--- src/rtl/reg_file_pkg.sv ---
// Shared constants and helpers for the scoreboarded register file.
// Latency: n/a (package only).
// Backpressure: n/a (package only).
package reg_file_pkg;

  localparam int DEFAULT_WIDTH = 8;
  localparam int DEFAULT_DEPTH = 8;

  // Ceiling log2 for constant elaboration; returns 0 for values <= 1.
  function automatic int clog2(input int value);
    int r;
    r = 0;
    for (int i = 0; i < 31; i++) begin
      if ((1 << i) < value) r = i + 1;
    end
    return r;
  endfunction

endpackage

--- src/rtl/reg_file_scoreboard.sv ---
// Busy-bit scoreboard: one pending-producer bit per register, set by reserve, cleared by write.
// Latency: set/clear take effect at the rising edge; busy reads and any-busy are combinational.
// Backpressure: none; every set/clear request is accepted every cycle.
//
// Ports:
//   i_clk, i_rst_n             clock, asynchronous active-low reset (clears all busy bits)
//   i_set_vld, i_set_addr      mark a register busy
//   i_clr_vld, i_clr_addr      mark a register no longer busy
//   i_rd1_addr, i_rd2_addr     busy read addresses
//   o_rd1_busy, o_rd2_busy     busy bit of the addressed register
//   o_any_busy                 OR of all busy bits
module reg_file_scoreboard
  import reg_file_pkg::*;
#(
  parameter int DEPTH  = DEFAULT_DEPTH,
  parameter int ADDR_W = clog2(DEPTH)
) (
  input  logic              i_clk,
  input  logic              i_rst_n,
  input  logic              i_set_vld,
  input  logic [ADDR_W-1:0] i_set_addr,
  input  logic              i_clr_vld,
  input  logic [ADDR_W-1:0] i_clr_addr,
  input  logic [ADDR_W-1:0] i_rd1_addr,
  input  logic [ADDR_W-1:0] i_rd2_addr,
  output logic              o_rd1_busy,
  output logic              o_rd2_busy,
  output logic              o_any_busy
);

  logic [DEPTH-1:0] r_busy;
  logic [DEPTH-1:0] w_busy_nxt;

  // Clear is applied first so that a reserve to the same address in the
  // same cycle wins: the new producer is still outstanding.
  always_comb begin
    w_busy_nxt = r_busy;
    if (i_clr_vld) w_busy_nxt[i_clr_addr] = 1'b0;
    if (i_set_vld) w_busy_nxt[i_set_addr] = 1'b1;
  end

  always_ff @(posedge i_clk or negedge i_rst_n) begin
    if (!i_rst_n) begin
      r_busy <= '0;
    end else begin
      r_busy <= w_busy_nxt;
    end
  end

  assign o_rd1_busy = r_busy[i_rd1_addr];
  assign o_rd2_busy = r_busy[i_rd2_addr];
  assign o_any_busy = |r_busy;

endmodule

--- src/rtl/reg_file_sb.sv ---
// Register file with per-register busy scoreboard, one write port, two read ports.
// Latency: writes/reserves land at the rising edge; reads are combinational (same-cycle
//   write bypass when REG_FILE_BYPASS_EN is defined). Backpressure: none, always ready.
//
// Optional feature macro: REG_FILE_BYPASS_EN (write-to-read forwarding; off by default).
//
// Ports:
//   CLK, RESET                 clock, asynchronous active-low reset (clears data and busy)
//   IN, INADDRESS, WRITE       write data/address/enable (write also clears busy)
//   RSVADDRESS, RESERVE        reservation address/enable (sets busy)
//   OUT1ADDRESS, OUT2ADDRESS   read addresses
//   OUT1, OUT2                 read data
//   OUT1BUSY, OUT2BUSY         busy bit of the addressed register
//   ANYBUSY                    OR of all busy bits
module reg_file_sb
  import reg_file_pkg::*;
#(
  parameter  int WIDTH    = DEFAULT_WIDTH,
  parameter  int DEPTH    = DEFAULT_DEPTH,
  parameter  int ZERO_REG = 0,
  localparam int ADDR_W   = clog2(DEPTH)
) (
  input  logic              CLK,
  input  logic              RESET,
  input  logic [WIDTH-1:0]  IN,
  input  logic [ADDR_W-1:0] INADDRESS,
  input  logic              WRITE,
  input  logic [ADDR_W-1:0] RSVADDRESS,
  input  logic              RESERVE,
  input  logic [ADDR_W-1:0] OUT1ADDRESS,
  input  logic [ADDR_W-1:0] OUT2ADDRESS,
  output logic [WIDTH-1:0]  OUT1,
  output logic [WIDTH-1:0]  OUT2,
  output logic              OUT1BUSY,
  output logic              OUT2BUSY,
  output logic              ANYBUSY
);

  logic [WIDTH-1:0] r_mem [DEPTH];

  logic             w_wr_en;
  logic             w_rsv_en;
  logic [WIDTH-1:0] w_rd1_dat;
  logic [WIDTH-1:0] w_rd2_dat;
  logic             w_sb_busy1;
  logic             w_sb_busy2;

  // With a hard-wired register 0, writes and reservations to it are
  // dropped here, so reg 0 keeps its reset value (zero) and never goes busy.
  assign w_wr_en  = WRITE   && !((ZERO_REG != 0) && (INADDRESS  == '0));
  assign w_rsv_en = RESERVE && !((ZERO_REG != 0) && (RSVADDRESS == '0));

  always_ff @(posedge CLK or negedge RESET) begin
    if (!RESET) begin
      for (int i = 0; i < DEPTH; i++) begin
        r_mem[i] <= '0;
      end
    end else if (w_wr_en) begin
      r_mem[INADDRESS] <= IN;
    end
  end

  assign w_rd1_dat = r_mem[OUT1ADDRESS];
  assign w_rd2_dat = r_mem[OUT2ADDRESS];

  reg_file_scoreboard #(
    .DEPTH  (DEPTH),
    .ADDR_W (ADDR_W)
  ) u_scoreboard (
    .i_clk      (CLK),
    .i_rst_n    (RESET),
    .i_set_vld  (w_rsv_en),
    .i_set_addr (RSVADDRESS),
    .i_clr_vld  (w_wr_en),
    .i_clr_addr (INADDRESS),
    .i_rd1_addr (OUT1ADDRESS),
    .i_rd2_addr (OUT2ADDRESS),
    .o_rd1_busy (w_sb_busy1),
    .o_rd2_busy (w_sb_busy2),
    .o_any_busy (ANYBUSY)
  );

`ifdef REG_FILE_BYPASS_EN
  logic w_byp1;
  logic w_byp2;

  // Forward the in-flight write; the forwarded value is only still pending
  // if a new reservation lands on the same register this cycle.
  assign w_byp1 = w_wr_en && (INADDRESS == OUT1ADDRESS);
  assign w_byp2 = w_wr_en && (INADDRESS == OUT2ADDRESS);

  assign OUT1     = w_byp1 ? IN : w_rd1_dat;
  assign OUT2     = w_byp2 ? IN : w_rd2_dat;
  assign OUT1BUSY = w_byp1 ? (w_rsv_en && (RSVADDRESS == OUT1ADDRESS)) : w_sb_busy1;
  assign OUT2BUSY = w_byp2 ? (w_rsv_en && (RSVADDRESS == OUT2ADDRESS)) : w_sb_busy2;
`else
  assign OUT1     = w_rd1_dat;
  assign OUT2     = w_rd2_dat;
  assign OUT1BUSY = w_sb_busy1;
  assign OUT2BUSY = w_sb_busy2;
`endif

endmodule

--- config.mk ---
export PLATFORM = ihp-sg13g2
export DESIGN_NAME = reg_file_sb
export DESIGN_NICKNAME = d
export VERILOG_FILES = /design/src/rtl/reg_file_pkg.sv /design/src/rtl/reg_file_scoreboard.sv /design/src/rtl/reg_file_sb.sv
export SDC_FILE = /design/constraint.sdc
export NUM_CORES = 1
export LEC_CHECK = 0
export BUFFER_PORTS_ARGS = -buffer_cell sg13g2_buf_2
export CAP_MARGIN = 20
export CELL_PAD_IN_SITES_DETAIL_PLACEMENT = 0
export CELL_PAD_IN_SITES_GLOBAL_PLACEMENT = 1
export CORE_MARGIN = 20
export CORE_UTILIZATION = 51
export CTS_CLUSTER_DIAMETER = 50
export DETAILED_ROUTE_END_ITERATION = 6
export PLACE_DENSITY = 0.79
export RECOVER_POWER = 50
export SYNTH_ARGS = -nofsm -noshare
export SYNTH_HDL_FRONTEND = slang
export SYNTH_SLANG_ARGS = --single-unit
--- constraint.sdc ---
create_clock -name CLK -period 0.95 [get_ports CLK]
set_input_delay 0.19 -clock CLK [delete_from_list [all_inputs] [get_ports CLK]]
set_output_delay 0.19 -clock CLK [all_outputs]
set_load 0.01 [all_outputs]
--- ihp-sg13g2_excerpts/config.mk ---
# Some lines of ihp-sg13g2/config.mk
# The design's config.mk overrides what is set with ?=.
export DONT_USE_CELLS += \
sg13g2_lgcp_1 \
sg13g2_sighold \
sg13g2_slgcp_1 \
sg13g2_dfrbp_2
export IO_PLACER_V ?= Metal2
export IO_PLACER_H ?= Metal3
export CORE_MARGIN ?= 17.5
export PLACE_DENSITY ?= 0.65
export MIN_ROUTING_LAYER    ?= Metal2
export MAX_ROUTING_LAYER    ?= Metal5
--- ihp-sg13g2_excerpts/tech.lef ---
# Some lines of ihp-sg13g2/lef/sg13g2_tech.lef
LAYER Metal2
  TYPE ROUTING ;
  DIRECTION VERTICAL ;
  PITCH 0.48 ;
  WIDTH 0.20 ;
END Metal2
LAYER Metal3
  TYPE ROUTING ;
  DIRECTION HORIZONTAL ;
  PITCH 0.42 ;
  WIDTH 0.20 ;
END Metal3
LAYER Metal4
  TYPE ROUTING ;
  DIRECTION VERTICAL ;
  PITCH 0.48 ;
  WIDTH 0.20 ;
END Metal4
LAYER Metal5
  TYPE ROUTING ;
  DIRECTION HORIZONTAL ;
  PITCH 0.42 ;
  WIDTH 0.20 ;
END Metal5
# Some lines of ihp-sg13g2/lef/sg13g2_stdcell.lef
SITE CoreSite
  CLASS CORE ;
  SIZE 0.48 BY 3.78 ;
END CoreSite
--- ihp-sg13g2_excerpts/setRC.tcl ---
# Some lines of ihp-sg13g2/setRC.tcl
# kohm/um and pF/um, for estimates until the routed wires are extracted.
set_layer_rc -layer Metal2 -resistance 2.53519E-03 -capacitance 1.69121E-04
set_layer_rc -layer Metal3 -resistance 1.54329E-03 -capacitance 1.82832E-04
set_layer_rc -layer Metal4 -resistance 6.31424E-04 -capacitance 1.66454E-04
set_layer_rc -layer Metal5 -resistance 6.84051E-04 -capacitance 8.57431E-05
set_wire_rc -signal -resistance 2.07259E-03 -capacitance 1.73072E-04
set_wire_rc -clock -resistance 2.48603E-03 -capacitance 1.44812E-04
--- ihp-sg13g2_excerpts/cells.lib ---
/* Excerpt of the cell library that the flow read, with its values unchanged. Cells: for some kinds
   of gate, the type with the most total area after synthesis (run 1). Some cells of the worst setup
   path after layout (run 1) are included. Delay tables are given for some arcs of that path, cut to
   the rows and columns near its slews and loads. Everything else is left out. */
/* ihp-sg13g2/lib/sg13g2_stdcell_typ_1p20V_25C.lib */
library (sg13g2_stdcell_typ_1p20V_25C) {
  delay_model : table_lookup;
  capacitive_load_unit (1,pf);
  leakage_power_unit : "1pW";
  time_unit : "1ns";
  voltage_unit : "1V";
  nom_temperature : 25;
  nom_voltage : 1.2;
  operating_conditions (sg13g2_stdcell_typ_1p20V_25C) {
    process : 1;
    temperature : 25;
    voltage : 1.2;
  }
  lu_table_template (TIMING_DELAY_7x7ds1) {
    variable_1 : input_net_transition;
    variable_2 : total_output_net_capacitance;
  }
  cell (sg13g2_buf_2) {
    area : 9.072;
    pin (X) {
      direction : "output";
      function : "A";
      max_capacitance : 0.6;
      timing () {
        related_pin : "A";
        timing_sense : positive_unate;
        timing_type : combinational;
        cell_fall (TIMING_DELAY_7x7ds1) {
          index_1 ("0.0186, 0.0966, 0.174");
          index_2 ("0.001, 0.0468");
          values ( \
            "0.0610477, 0.122568", \
            "0.0973287, 0.160149", \
            "0.121182, 0.185907" \
          );
        }
      }
    }
    pin (A) {
      direction : "input";
      capacitance : 0.00261926;
    }
  }
  cell (sg13g2_buf_8) {
    area : 23.5872;
    cell_leakage_power : 692.69;
    pin (X) {
      direction : "output";
      function : "A";
      max_capacitance : 2.4;
    }
    pin (A) {
      direction : "input";
      capacitance : 0.00856578;
    }
  }
  cell (sg13g2_dfrbpq_1) {
    area : 48.9888;
    cell_leakage_power : 510.516;
    pin (Q) {
      direction : "output";
      function : "IQ";
      max_capacitance : 0.3;
    }
    pin (CLK) {
      direction : "input";
      capacitance : 0.00276968;
    }
    pin (D) {
      direction : "input";
      capacitance : 0.00141962;
    }
    pin (RESET_B) {
      direction : "input";
      capacitance : 0.00508666;
    }
    ff (IQ,IQN) {
      clear : "RESET_B'";
      clocked_on : "CLK";
      next_state : "D";
    }
  }
  cell (sg13g2_dfrbpq_2) {
    area : 50.8032;
    pin (Q) {
      direction : "output";
      function : "IQ";
      max_capacitance : 0.6;
      timing () {
        related_pin : "CLK";
        timing_sense : non_unate;
        timing_type : rising_edge;
        cell_fall (TIMING_DELAY_7x7ds1) {
          index_1 ("0.0186, 0.0966");
          index_2 ("0.001, 0.0468, 0.078");
          values ( \
            "0.166796, 0.229169, 0.264228", \
            "0.204373, 0.266674, 0.301771" \
          );
        }
      }
    }
    pin (CLK) {
      direction : "input";
      capacitance : 0.00277906;
    }
    pin (D) {
      direction : "input";
      capacitance : 0.00142328;
    }
    pin (RESET_B) {
      direction : "input";
      capacitance : 0.00513072;
    }
    ff (IQ,IQN) {
      clear : "RESET_B'";
      clocked_on : "CLK";
      next_state : "D";
    }
  }
  cell (sg13g2_mux2_1) {
    area : 18.144;
    cell_leakage_power : 246.339;
    pin (X) {
      direction : "output";
      function : "(!S*A0)+(S*A1)";
      max_capacitance : 0.3;
      timing () {
        related_pin : "A0";
        timing_sense : positive_unate;
        timing_type : combinational;
        cell_fall (TIMING_DELAY_7x7ds1) {
          index_1 ("0.0186, 0.0966");
          index_2 ("0.001, 0.0234, 0.039");
          values ( \
            "0.0971854, 0.171616, 0.209093", \
            "0.128783, 0.204304, 0.241968" \
          );
        }
      }
    }
    pin (A0) {
      direction : "input";
      capacitance : 0.00278055;
    }
    pin (A1) {
      direction : "input";
      capacitance : 0.00288461;
    }
    pin (S) {
      direction : "input";
      capacitance : 0.00505031;
    }
  }
  cell (sg13g2_mux4_1) {
    area : 38.1024;
    pin (X) {
      direction : "output";
      function : "(A0*(!S0*!S1))+(A1*(S0*!S1))+(A2*(!S0*S1))+(A3*(S0*S1))";
      max_capacitance : 0.3;
      timing () {
        related_pin : "A3";
        timing_sense : positive_unate;
        timing_type : combinational;
        cell_fall (TIMING_DELAY_7x7ds1) {
          index_1 ("0.0186, 0.0966");
          index_2 ("0.001, 0.0234");
          values ( \
            "0.171646, 0.252591", \
            "0.202228, 0.283032" \
          );
        }
      }
    }
    pin (A0) {
      direction : "input";
      capacitance : 0.0027824;
    }
    pin (A1) {
      direction : "input";
      capacitance : 0.00275974;
    }
    pin (A2) {
      direction : "input";
      capacitance : 0.00278105;
    }
    pin (A3) {
      direction : "input";
      capacitance : 0.00284281;
    }
    pin (S0) {
      direction : "input";
      capacitance : 0.00824878;
    }
    pin (S1) {
      direction : "input";
      capacitance : 0.00501805;
    }
  }
  cell (sg13g2_o21ai_1) {
    area : 9.072;
    cell_leakage_power : 126.64;
    pin (Y) {
      direction : "output";
      function : "!((A1+A2)*B1)";
      max_capacitance : 0.3;
    }
    pin (A1) {
      direction : "input";
      capacitance : 0.00337155;
    }
    pin (A2) {
      direction : "input";
      capacitance : 0.0033406;
    }
    pin (B1) {
      direction : "input";
      capacitance : 0.00320963;
    }
  }
}
* Cells and area after synthesis (run 1), for the excerpt's cell types
** Cells by type
- dfrbpq_1 :: number 72, total area 3527.2 sq um
- mux2_1 :: number 82, total area 1487.8 sq um
- mux4_1 :: number 36, total area 1371.7 sq um
- buf_8 :: number 8, total area 188.7 sq um
- o21ai_1 :: number 9, total area 81.6 sq um
- buf_2 :: number 1, total area 9.1 sq um
- types not in the excerpt (17) :: number 48, total area 613.3 sq um
- all cells :: number 256, total area 7279.4 sq um

* Cell delays on the worst setup path of the routed design (run 1)
Loads are pin plus wire capacitance. Wire resistance can move a delay away from a plain table lookup.
** Launch
- Path type :: register to output
- Launch clock arrival :: 0.3295 ns
** Arc by arc
- dfrbpq_2 :: arc CLK -> Q, edge in and out rise -> fall, input wire delay 0.0000 ns, slew at the input 0.0328 ns, load capacitance 0.0146 pF, arc delay 0.1920 ns, arrival at the output 0.5215 ns
- mux4_1 :: arc A3 -> X, edge in and out fall -> fall, input wire delay 0.0002 ns, slew at the input 0.0353 ns, load capacitance 0.0051 pF, arc delay 0.1930 ns, arrival at the output 0.7146 ns
- mux2_1 :: arc A0 -> X, edge in and out fall -> fall, input wire delay 0.0001 ns, slew at the input 0.0437 ns, load capacitance 0.0090 pF, arc delay 0.1340 ns, arrival at the output 0.8487 ns
- buf_2 :: arc A -> X, edge in and out fall -> fall, input wire delay 0.0001 ns, slew at the input 0.0509 ns, load capacitance 0.0138 pF, arc delay 0.0933 ns, arrival at the output 0.9421 ns
** At the end point
- Arrival time :: 0.9424 ns
- Data required time :: 0.7600 ns
- Slack :: -0.1824 ns

==> reports/results.tsv, run 1 <==
metric	value	unit
outcome	finished with violations	
violated checks	fanout limit, setup timing	
First-pass DRT Iterations	5	
Post-Syn Nets	280	
n_taps	0	
Seq/Total Area, Yosys	0.485	
synth unique cells	23	
max incr delay on CP	0.19	ns
min setup slack post-route	-0.182	ns
I/O pins	43	
CP required	0.76	ns
initial antenna violation count	0	
FF+latch count, synth	72	
dominant cells by area after synthesis	dfrbpq_1 48%, mux2_1 20%, mux4_1 19%	
Worst slew margin	0.908	
share of layout cells above drive strength 1	0.434	
Antenna Nets Post-Route	0	
final setup skew	0	ns
vias in the first global route	2651	
Worst path top cell family by delay	multiplexers	
most common flop cell mapped by yosys	dfrbpq_1	
clock root cell	buf_4	
Pwr Total	9.00	mW
Final Instance Area	0.00847	mm^2
Final Cycle Share	1.19	
Post-route DRC	0	
synthesis-to-finish area growth	16.4	%
Critical Path Source Type	register	
Synth Instances	256	
first-pass GRT wire length	19.1	mm
final setup violating endpoints	19	
leading area contributor after synthesis	dfrbpq_1	
fin crit period	1.13	ns
clock buffer depth	2	
CTS tree	done	
Initial DRC Count	106	
maximum VDD drop	16.7	mV
CP endpoint kind	output port	
Site Rows	30	
RSZ-0062 raised after global routing	yes	
critical path depth	3	
Pleak	384	nW
Die Area	0.0254	mm^2
FILL cells	637	
R2R depth	3	
die width	159	um
Core Region	0.0135	mm^2
Die Height	159	um
CTS H-tree depth	4	
Crit Path Class	register to output port	
Min-Delay Path Class	input port to register	
Ys Warns	1	
most common cell in the netlist	mux2_1	
syn_area_per_cell	28.4	um^2
hold depth	3	
largest net degree at the start of global routing	17	
buffers added on ports	42	
final RePlAce weighted congestion	0.516	
WL per Instance	34.9	um
routed vias/inst	6.67	
crit-path cells	mux4_1 > mux2_1 > buf_2	
setup TNS	-3.00	ns
FF/Latch Area	0.00365	mm^2
Worst-Margin Slew	0.230	ns
GRT Total Usage	0.0683	
aggregate global routing overflow	0	
CP Data Arrival Time	0.94	ns
vias	2413	
WP buf/inv	1	
cell area after synthesis	0.00728	mm^2
final wirelength	12.6	mm
Initial Util	0.539	
clock transition at the registers of the reported paths	0.03	ns
pwr dens	1060	mW/mm^2
max-fanout violation count	1	
worst slack, placed	-0.124	ns
final net count	380	
n_diodes	0	
Multi-input gate area	0.00325	mm^2
Num CTS Buffers	17	
Slew Limit Fails	0	
crit path max-delay cell type	dfrbpq_2	
DP Wirelength	9.09	mm
Fin. Hold Viols	0	
Util after Layout	0.628	
Sink Count	72	
worst-path fanout max	3	
Placed Area	0.00782	mm^2
Clock Latency Late Sink	0.33	ns
top cells by count, synth	82 x mux2_1, 72 x dfrbpq_1, 36 x mux4_1, 10 x buf_1, 9 x o21ai_1	
post-synth top area share	0.485	
max cap viols	0	
Peak Freq	883	MHz
registers in the layout (all words and copies together), names as in the netlist:
signal / flops
u_scoreboard.r_busy: 8
r_mem: 64
path summary, 6_finish.rpt:
check,from,to,slack (ns)
worst max-delay path,r_mem[9],OUT1[1],-0.18
worst min-delay path,RSVADDRESS[2],u_scoreboard.r_busy[5],0.08
worst max register to register,r_mem[41],r_mem[41],0.39
worst min register to register,u_scoreboard.r_busy[7],u_scoreboard.r_busy[7],0.32
max in group asynchronous,RESET,r_mem[52],0.22
min in group asynchronous,RESET,u_scoreboard.r_busy[2],0.19
metal layers:
layer | track usage | share of wire | wire length [um] | up-vias
Metal5 | 0 | 0 | 0 | -
Metal4 | 0 | 0.015 | 193 | 0
Metal3 | 0.110 | 0.44 | 5580 | 35
Metal2 | 0.170 | 0.54 | 6840 | 1104
Metal1 | - | - | - | 1274
cell type report:
class,instances,share of cell area
multi-input combinational,157,0.384
clock buffer,17,0.0463
clock inverter,8,0.00514
timing repair buffer,107,0.134
inverter,1,0.000642
sequential,72,0.430
worst reg2reg max path: stages, from the launching register on:
cell	delay [ns]
dfrbpq_2	0.19
buf_1	0.07
buf_1	0.07
mux2_1	0.11
repair_timing:
action | CTS | global route
setup buffers | 17 | 8
resized for setup | 52 | 14
hold buffers | 0 | 0
setup endpoints to repair | 19 | 19
power by group:
part	internal [mW]	switching [mW]
clock network	1.29	0.817
registers	5.04	0.324
logic	1.01	0.524
kinds of logic after synthesis:
| family | count (synthesis) | synth area share |
|---|---|---|
| DFF | 72 | 0.485 |
| buffers and inverters | 27 | 0.0688 |
| AOI/OAI and AO/OA | 11 | 0.0147 |
| muxes | 118 | 0.393 |
| and+or+nand+nor | 28 | 0.0391 |
per-stage QoR:
step | hold slack [ns] | std cells
after floorplan | 0.282 | 256
after global placement | 0.311 | 312
after detailed placement | 0.315 | 312
after CTS | 0.0638 | 354
after global routing | 0.0740 | 362
final | 0.0784 | 362
placed cells by master (no fill, tap or decap), drive strengths merged, types with 6 or more instances in the layout:
master / instances
buf: 124
dfrbpq: 72
inv: 9
mux2: 82
mux4: 36
nand2: 6
nand2b: 8
nor2: 6
o21ai: 9
(Power assumes the default switching activity.)
==> run 2, diff against run 1 <==
Settings changed: BUFFER_PORTS_ARGS -buffer_cell sg13g2_buf_2 to default, CORE_UTILIZATION 51 to 54, DONT_BUFFER_PORTS from default to 1, GPL_TIMING_DRIVEN from default to 0.
==> reports/results.tsv, run 2 (synthesis results as in run 1) <==
metric	value	unit	change
outcome	finished with violations		
violated checks	hold timing, fanout limit, setup timing		
max reg flops	64		unchanged
final setup violating endpoints	19		unchanged
clock transition at the registers of the reported paths	0.03	ns	about the same
final setup skew	0	ns	unchanged
Layout Cells excl Fill	325		-10%
largest net degree at the start of global routing	62		+45
Initial DRC Count	81		-24%
worst reg2reg path startpoint	r_mem[47]		
commonest non-fill, non-tap cells in the layout	77 x mux2_1, 55 x dfrbpq_2, 41 x buf_1		
final RePlAce weighted congestion	0.481		-6.8%
GRT Total Usage	0.0769		+0.00855
R2R setup slack	0.43	ns	+0.04 ns
vias	2377		-1.5%
First-pass DRT Iterations	4		-1
FF/Latch Area	0.00363	mm^2	-0.55%
maximum VDD drop	22.7	mV	+35%
DP Wirelength	8.77	mm	-3.6%
RSZ-0062 raised after global routing	yes		
Top Registers	r_mem: 64 flops, u_scoreboard.r_busy: 8 flops		
FILL cells	574		-9.9%
Crit Path Class	register to output port		
Final Cycle Share	1.13		-0.0591
WL per Instance	41.5	um	+19%
Core Region	0.0131	mm^2	-2.8%
I/O pins	43		unchanged
Min-Delay Path Class	input port to async pin		
Peak Freq	929	MHz	+5.2%
Die Height	156	um	-2.1%
Clock Latency Late Sink	0.33	ns	about the same
Site Rows	30		unchanged
Pwr Total	8.91	mW	-1.1%
Final Instance Area	0.00841	mm^2	-0.79%
final wirelength	13.5	mm	+6.9%
most common library cell in the layout ignoring fill and taps	mux2_1		
clock buffer depth	2		unchanged
initial antenna violation count	0		unchanged
max cap viols	0		unchanged
Critical Path Source Type	register		
first-pass GRT wire length	19.7	mm	+2.7%
Die Area	0.0244	mm^2	-4.2%
fin crit period	1.08	ns	-0.0562 ns
min setup slack post-route	-0.126	ns	+0.0562 ns
Biggest register	r_mem		
Pleak	373	nW	-2.8%
WHS	-0.0307	ns	-0.109 ns
final net count	343		-9.7%
n_diodes	0		unchanged
CTS tree	done		
worst setup path start	u_scoreboard.r_busy[5]		
aggregate global routing overflow	0		unchanged
vias in the first global route	2553		-3.7%
CP required	0.76	ns	about the same
Worst slew margin	0.862		-0.0459
setup TNS	-2.13	ns	+0.875 ns
pwr dens	1060	mW/mm^2	-0.30%
max-fanout violation count	1		unchanged
Util after Layout	0.641		+0.0131
Post-route DRC	0		unchanged
Sink Count	72		unchanged
synthesis-to-finish area growth	15.5	%	
Placed Area	0.00738	mm^2	-5.6%
CP Data Arrival Time	0.89	ns	-0.05 ns
Slew Limit Fails	0		unchanged
share of layout cells above drive strength 1	0.335		-0.0983
clock root cell	buf_4		
Antenna Nets Post-Route	0		unchanged
placed insts	270		-13%
routed vias/inst	7.31		+9.7%
Initial Util	0.555		+0.0157
worst slack, placed	-0.969	ns	-0.846 ns
Worst-Margin Slew	0.345	ns	+0.115 ns
Multi-input gate area	0.00327	mm^2	+0.61%
n_taps	0		unchanged
die width	156	um	-2.1%
CP endpoint kind	output port		
worst-path fanout max	4		+1
buffers added on ports	0		-100%
Num CTS Buffers	17		unchanged
Fin. Hold Viols	57		+57
CTS H-tree depth	4		unchanged
run 2: changes by cell type in the layout (fill, tap and decap cells not counted), sizes merged:
cell	before	now
buf	124	80
dlygate4sd3	0	7
run 2: per-layer routing:
metal / track usage / wire length [um]
Metal4: 0 / 161
Metal2: 0.196 / 7390
Metal3: 0.121 / 5940
Metal5: 0 / 0
run 2: final timing paths:
kind	endpoint	cells past startpoint
setup / recovery	OUT1BUSY	2
hold / removal	r_mem[51]	0
setup reg to reg	r_mem[47]	2
hold reg to reg	u_scoreboard.r_busy[7]	2
max in group asynchronous	r_mem[23]	2
min in group CLK	u_scoreboard.r_busy[4]	2
run 2: timing repair:
item                                   CTS  global route
setup endpoints to repair               19            19
endpoints found under the hold margin   17             1
pin swaps                                1             2
hold buffers                             6             1
setup buffers                           12            10
resized for setup                       75            20
run 2: report_power, final:
part / switching [mW] / internal (mW)
registers: 0.322 / 5.01
clock network: 0.847 / 1.29
logic: 0.485 / 0.945
run 2: critical path, cell delays in order (launching register included):
cell,delay [ns]
dfrbpq_2,0.20
mux4_1,0.20
mux2_1,0.15
run 2: cell type report:
cell class,count,area share
Timing Repair Buffer,44,0.0717
Clock buffer,17,0.0466
Buffer,26,0.0553
Multi-Input combinational cell,157,0.389
Clock inverter,8,0.00518
Sequential cell,72,0.431
Inverter,1,0.000648
==> run 3, diff against run 2 <==
Settings changed: ABC_AREA from default to 1, BUFFER_PORTS_ARGS from default to -buffer_cell sg13g2_buf_2, CORE_UTILIZATION 54 to 46, DONT_BUFFER_PORTS 1 to default, PLACE_DENSITY 0.79 to 0.8.
==> reports/results.tsv, run 3 <==
metric	value	unit	change
Site Rows	35		+17%
Worst-Margin Slew	0.387	ns	+0.0420 ns
Post-route DRC	0		unchanged
FILL cells	1043		+82%
cell area after synthesis	0.00854	mm^2	+17%
post-synth top area share	0.413		-0.0715
synth unique cells	20		-13%
CP Data Arrival Time	1.03	ns	+0.14 ns
Seq/Total Area, Yosys	0.413		-0.0715
hold path endpoint	r_mem[1]		
max reg flops	64		unchanged
DP Wirelength	16.9	mm	+92%
WL Metal3	10.9	mm	+84%
share of layout cells above drive strength 1	0.298		-0.0377
clock root cell	buf_4		
Core Region	0.0180	mm^2	+37%
Die Height	176	um	+13%
First-pass DRT Iterations	5		+1
n_taps	0		unchanged
Num CTS Buffers	17		unchanged
WL per Instance	27.5	um	-34%
Antenna Nets Post-Route	0		unchanged
Critical Path Source Type	register		
Clock Latency Late Sink	0.33	ns	about the same
outcome	finished with violations		
CP endpoint kind	output port		
Util after Layout	0.603		-0.0377
Slew Limit Fails	0		unchanged
max cap viols	0		unchanged
synthesis-to-finish area growth	26.9	%	
routed vias/inst	5.89		-20%
first-pass GRT wire length	33.6	mm	+71%
maximum VDD drop	14.8	mV	-35%
Metal3 usage	0.170		+0.0494
R2R depth	13		+11
vias in the first global route	4818		+89%
Top Registers	r_mem: 64 flops, u_scoreboard.r_busy: 8 flops		
min setup slack post-route	-0.270	ns	-0.144 ns
clock buffer depth	2		unchanged
top cells by count, synth	308 x nand2_1, 80 x inv_1, 72 x dfrbpq_1, 69 x o21ai_1, 59 x nand3_1		
R2R setup slack	-0.19	ns	-0.62 ns
GR Util Metal2	0.231		+0.0350
Post-Syn Nets	705		+150%
Initial Util	0.475		-0.0798
initial antenna violation count	0		unchanged
CTS H-tree depth	4		unchanged
GRT Total Usage	0.0995		+0.0226
worst reg2reg path startpoint	r_mem[15]		
aggregate global routing overflow	0		unchanged
final net count	851		+150%
most common flop cell mapped by yosys	dfrbpq_1		
Metal4 usage	0.00440		+0.00440
Final Cycle Share	1.28		+0.151
Top Usage Layer GRT	Metal2		
most common cell in the netlist	nand2_1		
dominant cells by area after synthesis	dfrbpq_1 41%, nand2_1 26%, o21ai_1 7.3%		
pwr dens	863	mW/mm^2	-19%
fin crit period	1.22	ns	+0.144 ns
final RePlAce weighted congestion	0.524		+8.9%
die width	176	um	+13%
max-fanout violation count	1		unchanged
CP required	0.76	ns	about the same
RSZ-0062 raised after global routing	yes		
CTS tree	done		
syn_area_per_cell	12.5	um^2	-56%
FF+latch count, synth	72		unchanged
vias	4903		+110%
Min-Delay Path Class	input port to register		
worst slack, placed	-0.742	ns	+0.227 ns
Initial DRC Count	222		+170%
Metal2 Wirelength	10.8	mm	+47%
Synth Instances	681		+170%
Sink Count	72		unchanged
leading area contributor after synthesis	dfrbpq_1		
Worst slew margin	0.846		-0.0167
final wirelength	22.9	mm	+70%
Pleak	516	nW	+38%
hold depth	3		
Ys Warns	1		unchanged
Fin. Hold Viols	0		-100%
commonest non-fill, non-tap cells in the layout	247 x nand2_1, 70 x buf_1, 69 x o21ai_1		
Crit Reg-Reg Endpoint	r_mem[15]		
final setup skew	0	ns	unchanged
final setup violating endpoints	60		+41
I/O pins	43		unchanged
worst-path fanout max	2		-2
largest net degree at the start of global routing	17		-73%
n_diodes	0		unchanged
Biggest register	r_mem		
Peak Freq	820	MHz	-12%
Die Area	0.0311	mm^2	+27%
violated checks	fanout limit, setup timing		
buffers added on ports	35		+35
Metal4 WL	1.17	mm	+630%
most common library cell in the layout ignoring fill and taps	nand2_1		
hold wc startpoint	IN[1]		
clock transition at the registers of the reported paths	0.03	ns	about the same
setup TNS	-7.38	ns	-5.26 ns
Crit Path Class	register to output port		
[run 3: cell types whose count changed in the layout (fill, tap and decap cells not counted), sizes merged, moves of 36 or more]
cell,previous run,this run
inv,9,93
nand2,6,312
buf,80,177
mux4,36,0
o21ai,9,69
mux2,82,0
nand3,0,59
[run 3: area by class of cell]
class	count	area, um^2	share of cell area
clock buffers	17	392	0.0362
repair buffers	127	1540	0.142
flip-flops and latches	72	3580	0.330
plain buffers	36	575	0.0531
multi-input cells	488	4120	0.380
inverters	85	584	0.0539
clock inverters	8	43.5	0.00402
[run 3: per-stage QoR]
step	total power, mW	hold slack (ns)	instances	area, um^2
finish	9.35	0.0301	833	10800
global route	9.72	0.00679	833	10800
CTS	9.13	0.0123	814	10600
detailed placement	6.58	0.281	764	9200
global placement	6.50	0.277	716	8860
floorplan	6.00	0.266	681	8540
[run 3: logic make-up (layout without fill, tap and decap cells)]
kind of cell | after synthesis | in the layout | share of synthesized area
simple gates | 419 | 419 | 0.379
buf+inv | 121 | 273 | 0.134
flops | 72 | 72 | 0.413
compound gates | 69 | 69 | 0.0733
[run 3: where the power goes]
part	total (mW)	internal, mW	switching (mW)
sequential	5.09	4.86	0.232
combinational	2.06	0.914	1.14
clock	2.20	1.29	0.906
[run 3: how the worst max path moves through the flow]
stage / to / cells after the start / startpoint
global placement: r_mem[58] / 1 / RESET
floorplan: OUT1[6] / 7 / OUT1ADDRESS[0]
CTS: OUT1[2] / 7 / r_mem[42]
finish: OUT1[1] / 7 / r_mem[9]
detailed placement: OUT1[2] / 12 / OUT1ADDRESS[2]
global route: OUT1[1] / 7 / r_mem[9]
[run 3: timing repair]
action | CTS | global route
hold buffers | 0 | 0
setup buffers | 25 | 19
pin swaps | 49 | 50
endpoints found under the setup margin | 19 | 19
resized for setup | 163 | 66
[run 3: worst max-delay path, cell delays in order, from the launching register on]
cell and delay (ns):
dfrbpq_1 0.19, inv_2 0.04, nand2_1 0.05, nand3_1 0.15, nand2_1 0.08, nand2_2 0.07
nand2_2 0.04, buf_2 0.08
[run 3: metal layers]
metal   share of wire  up-vias
Metal5              0        -
Metal1              -     2455
Metal3           0.48      181
Metal4          0.051        0
Metal2           0.47     2267
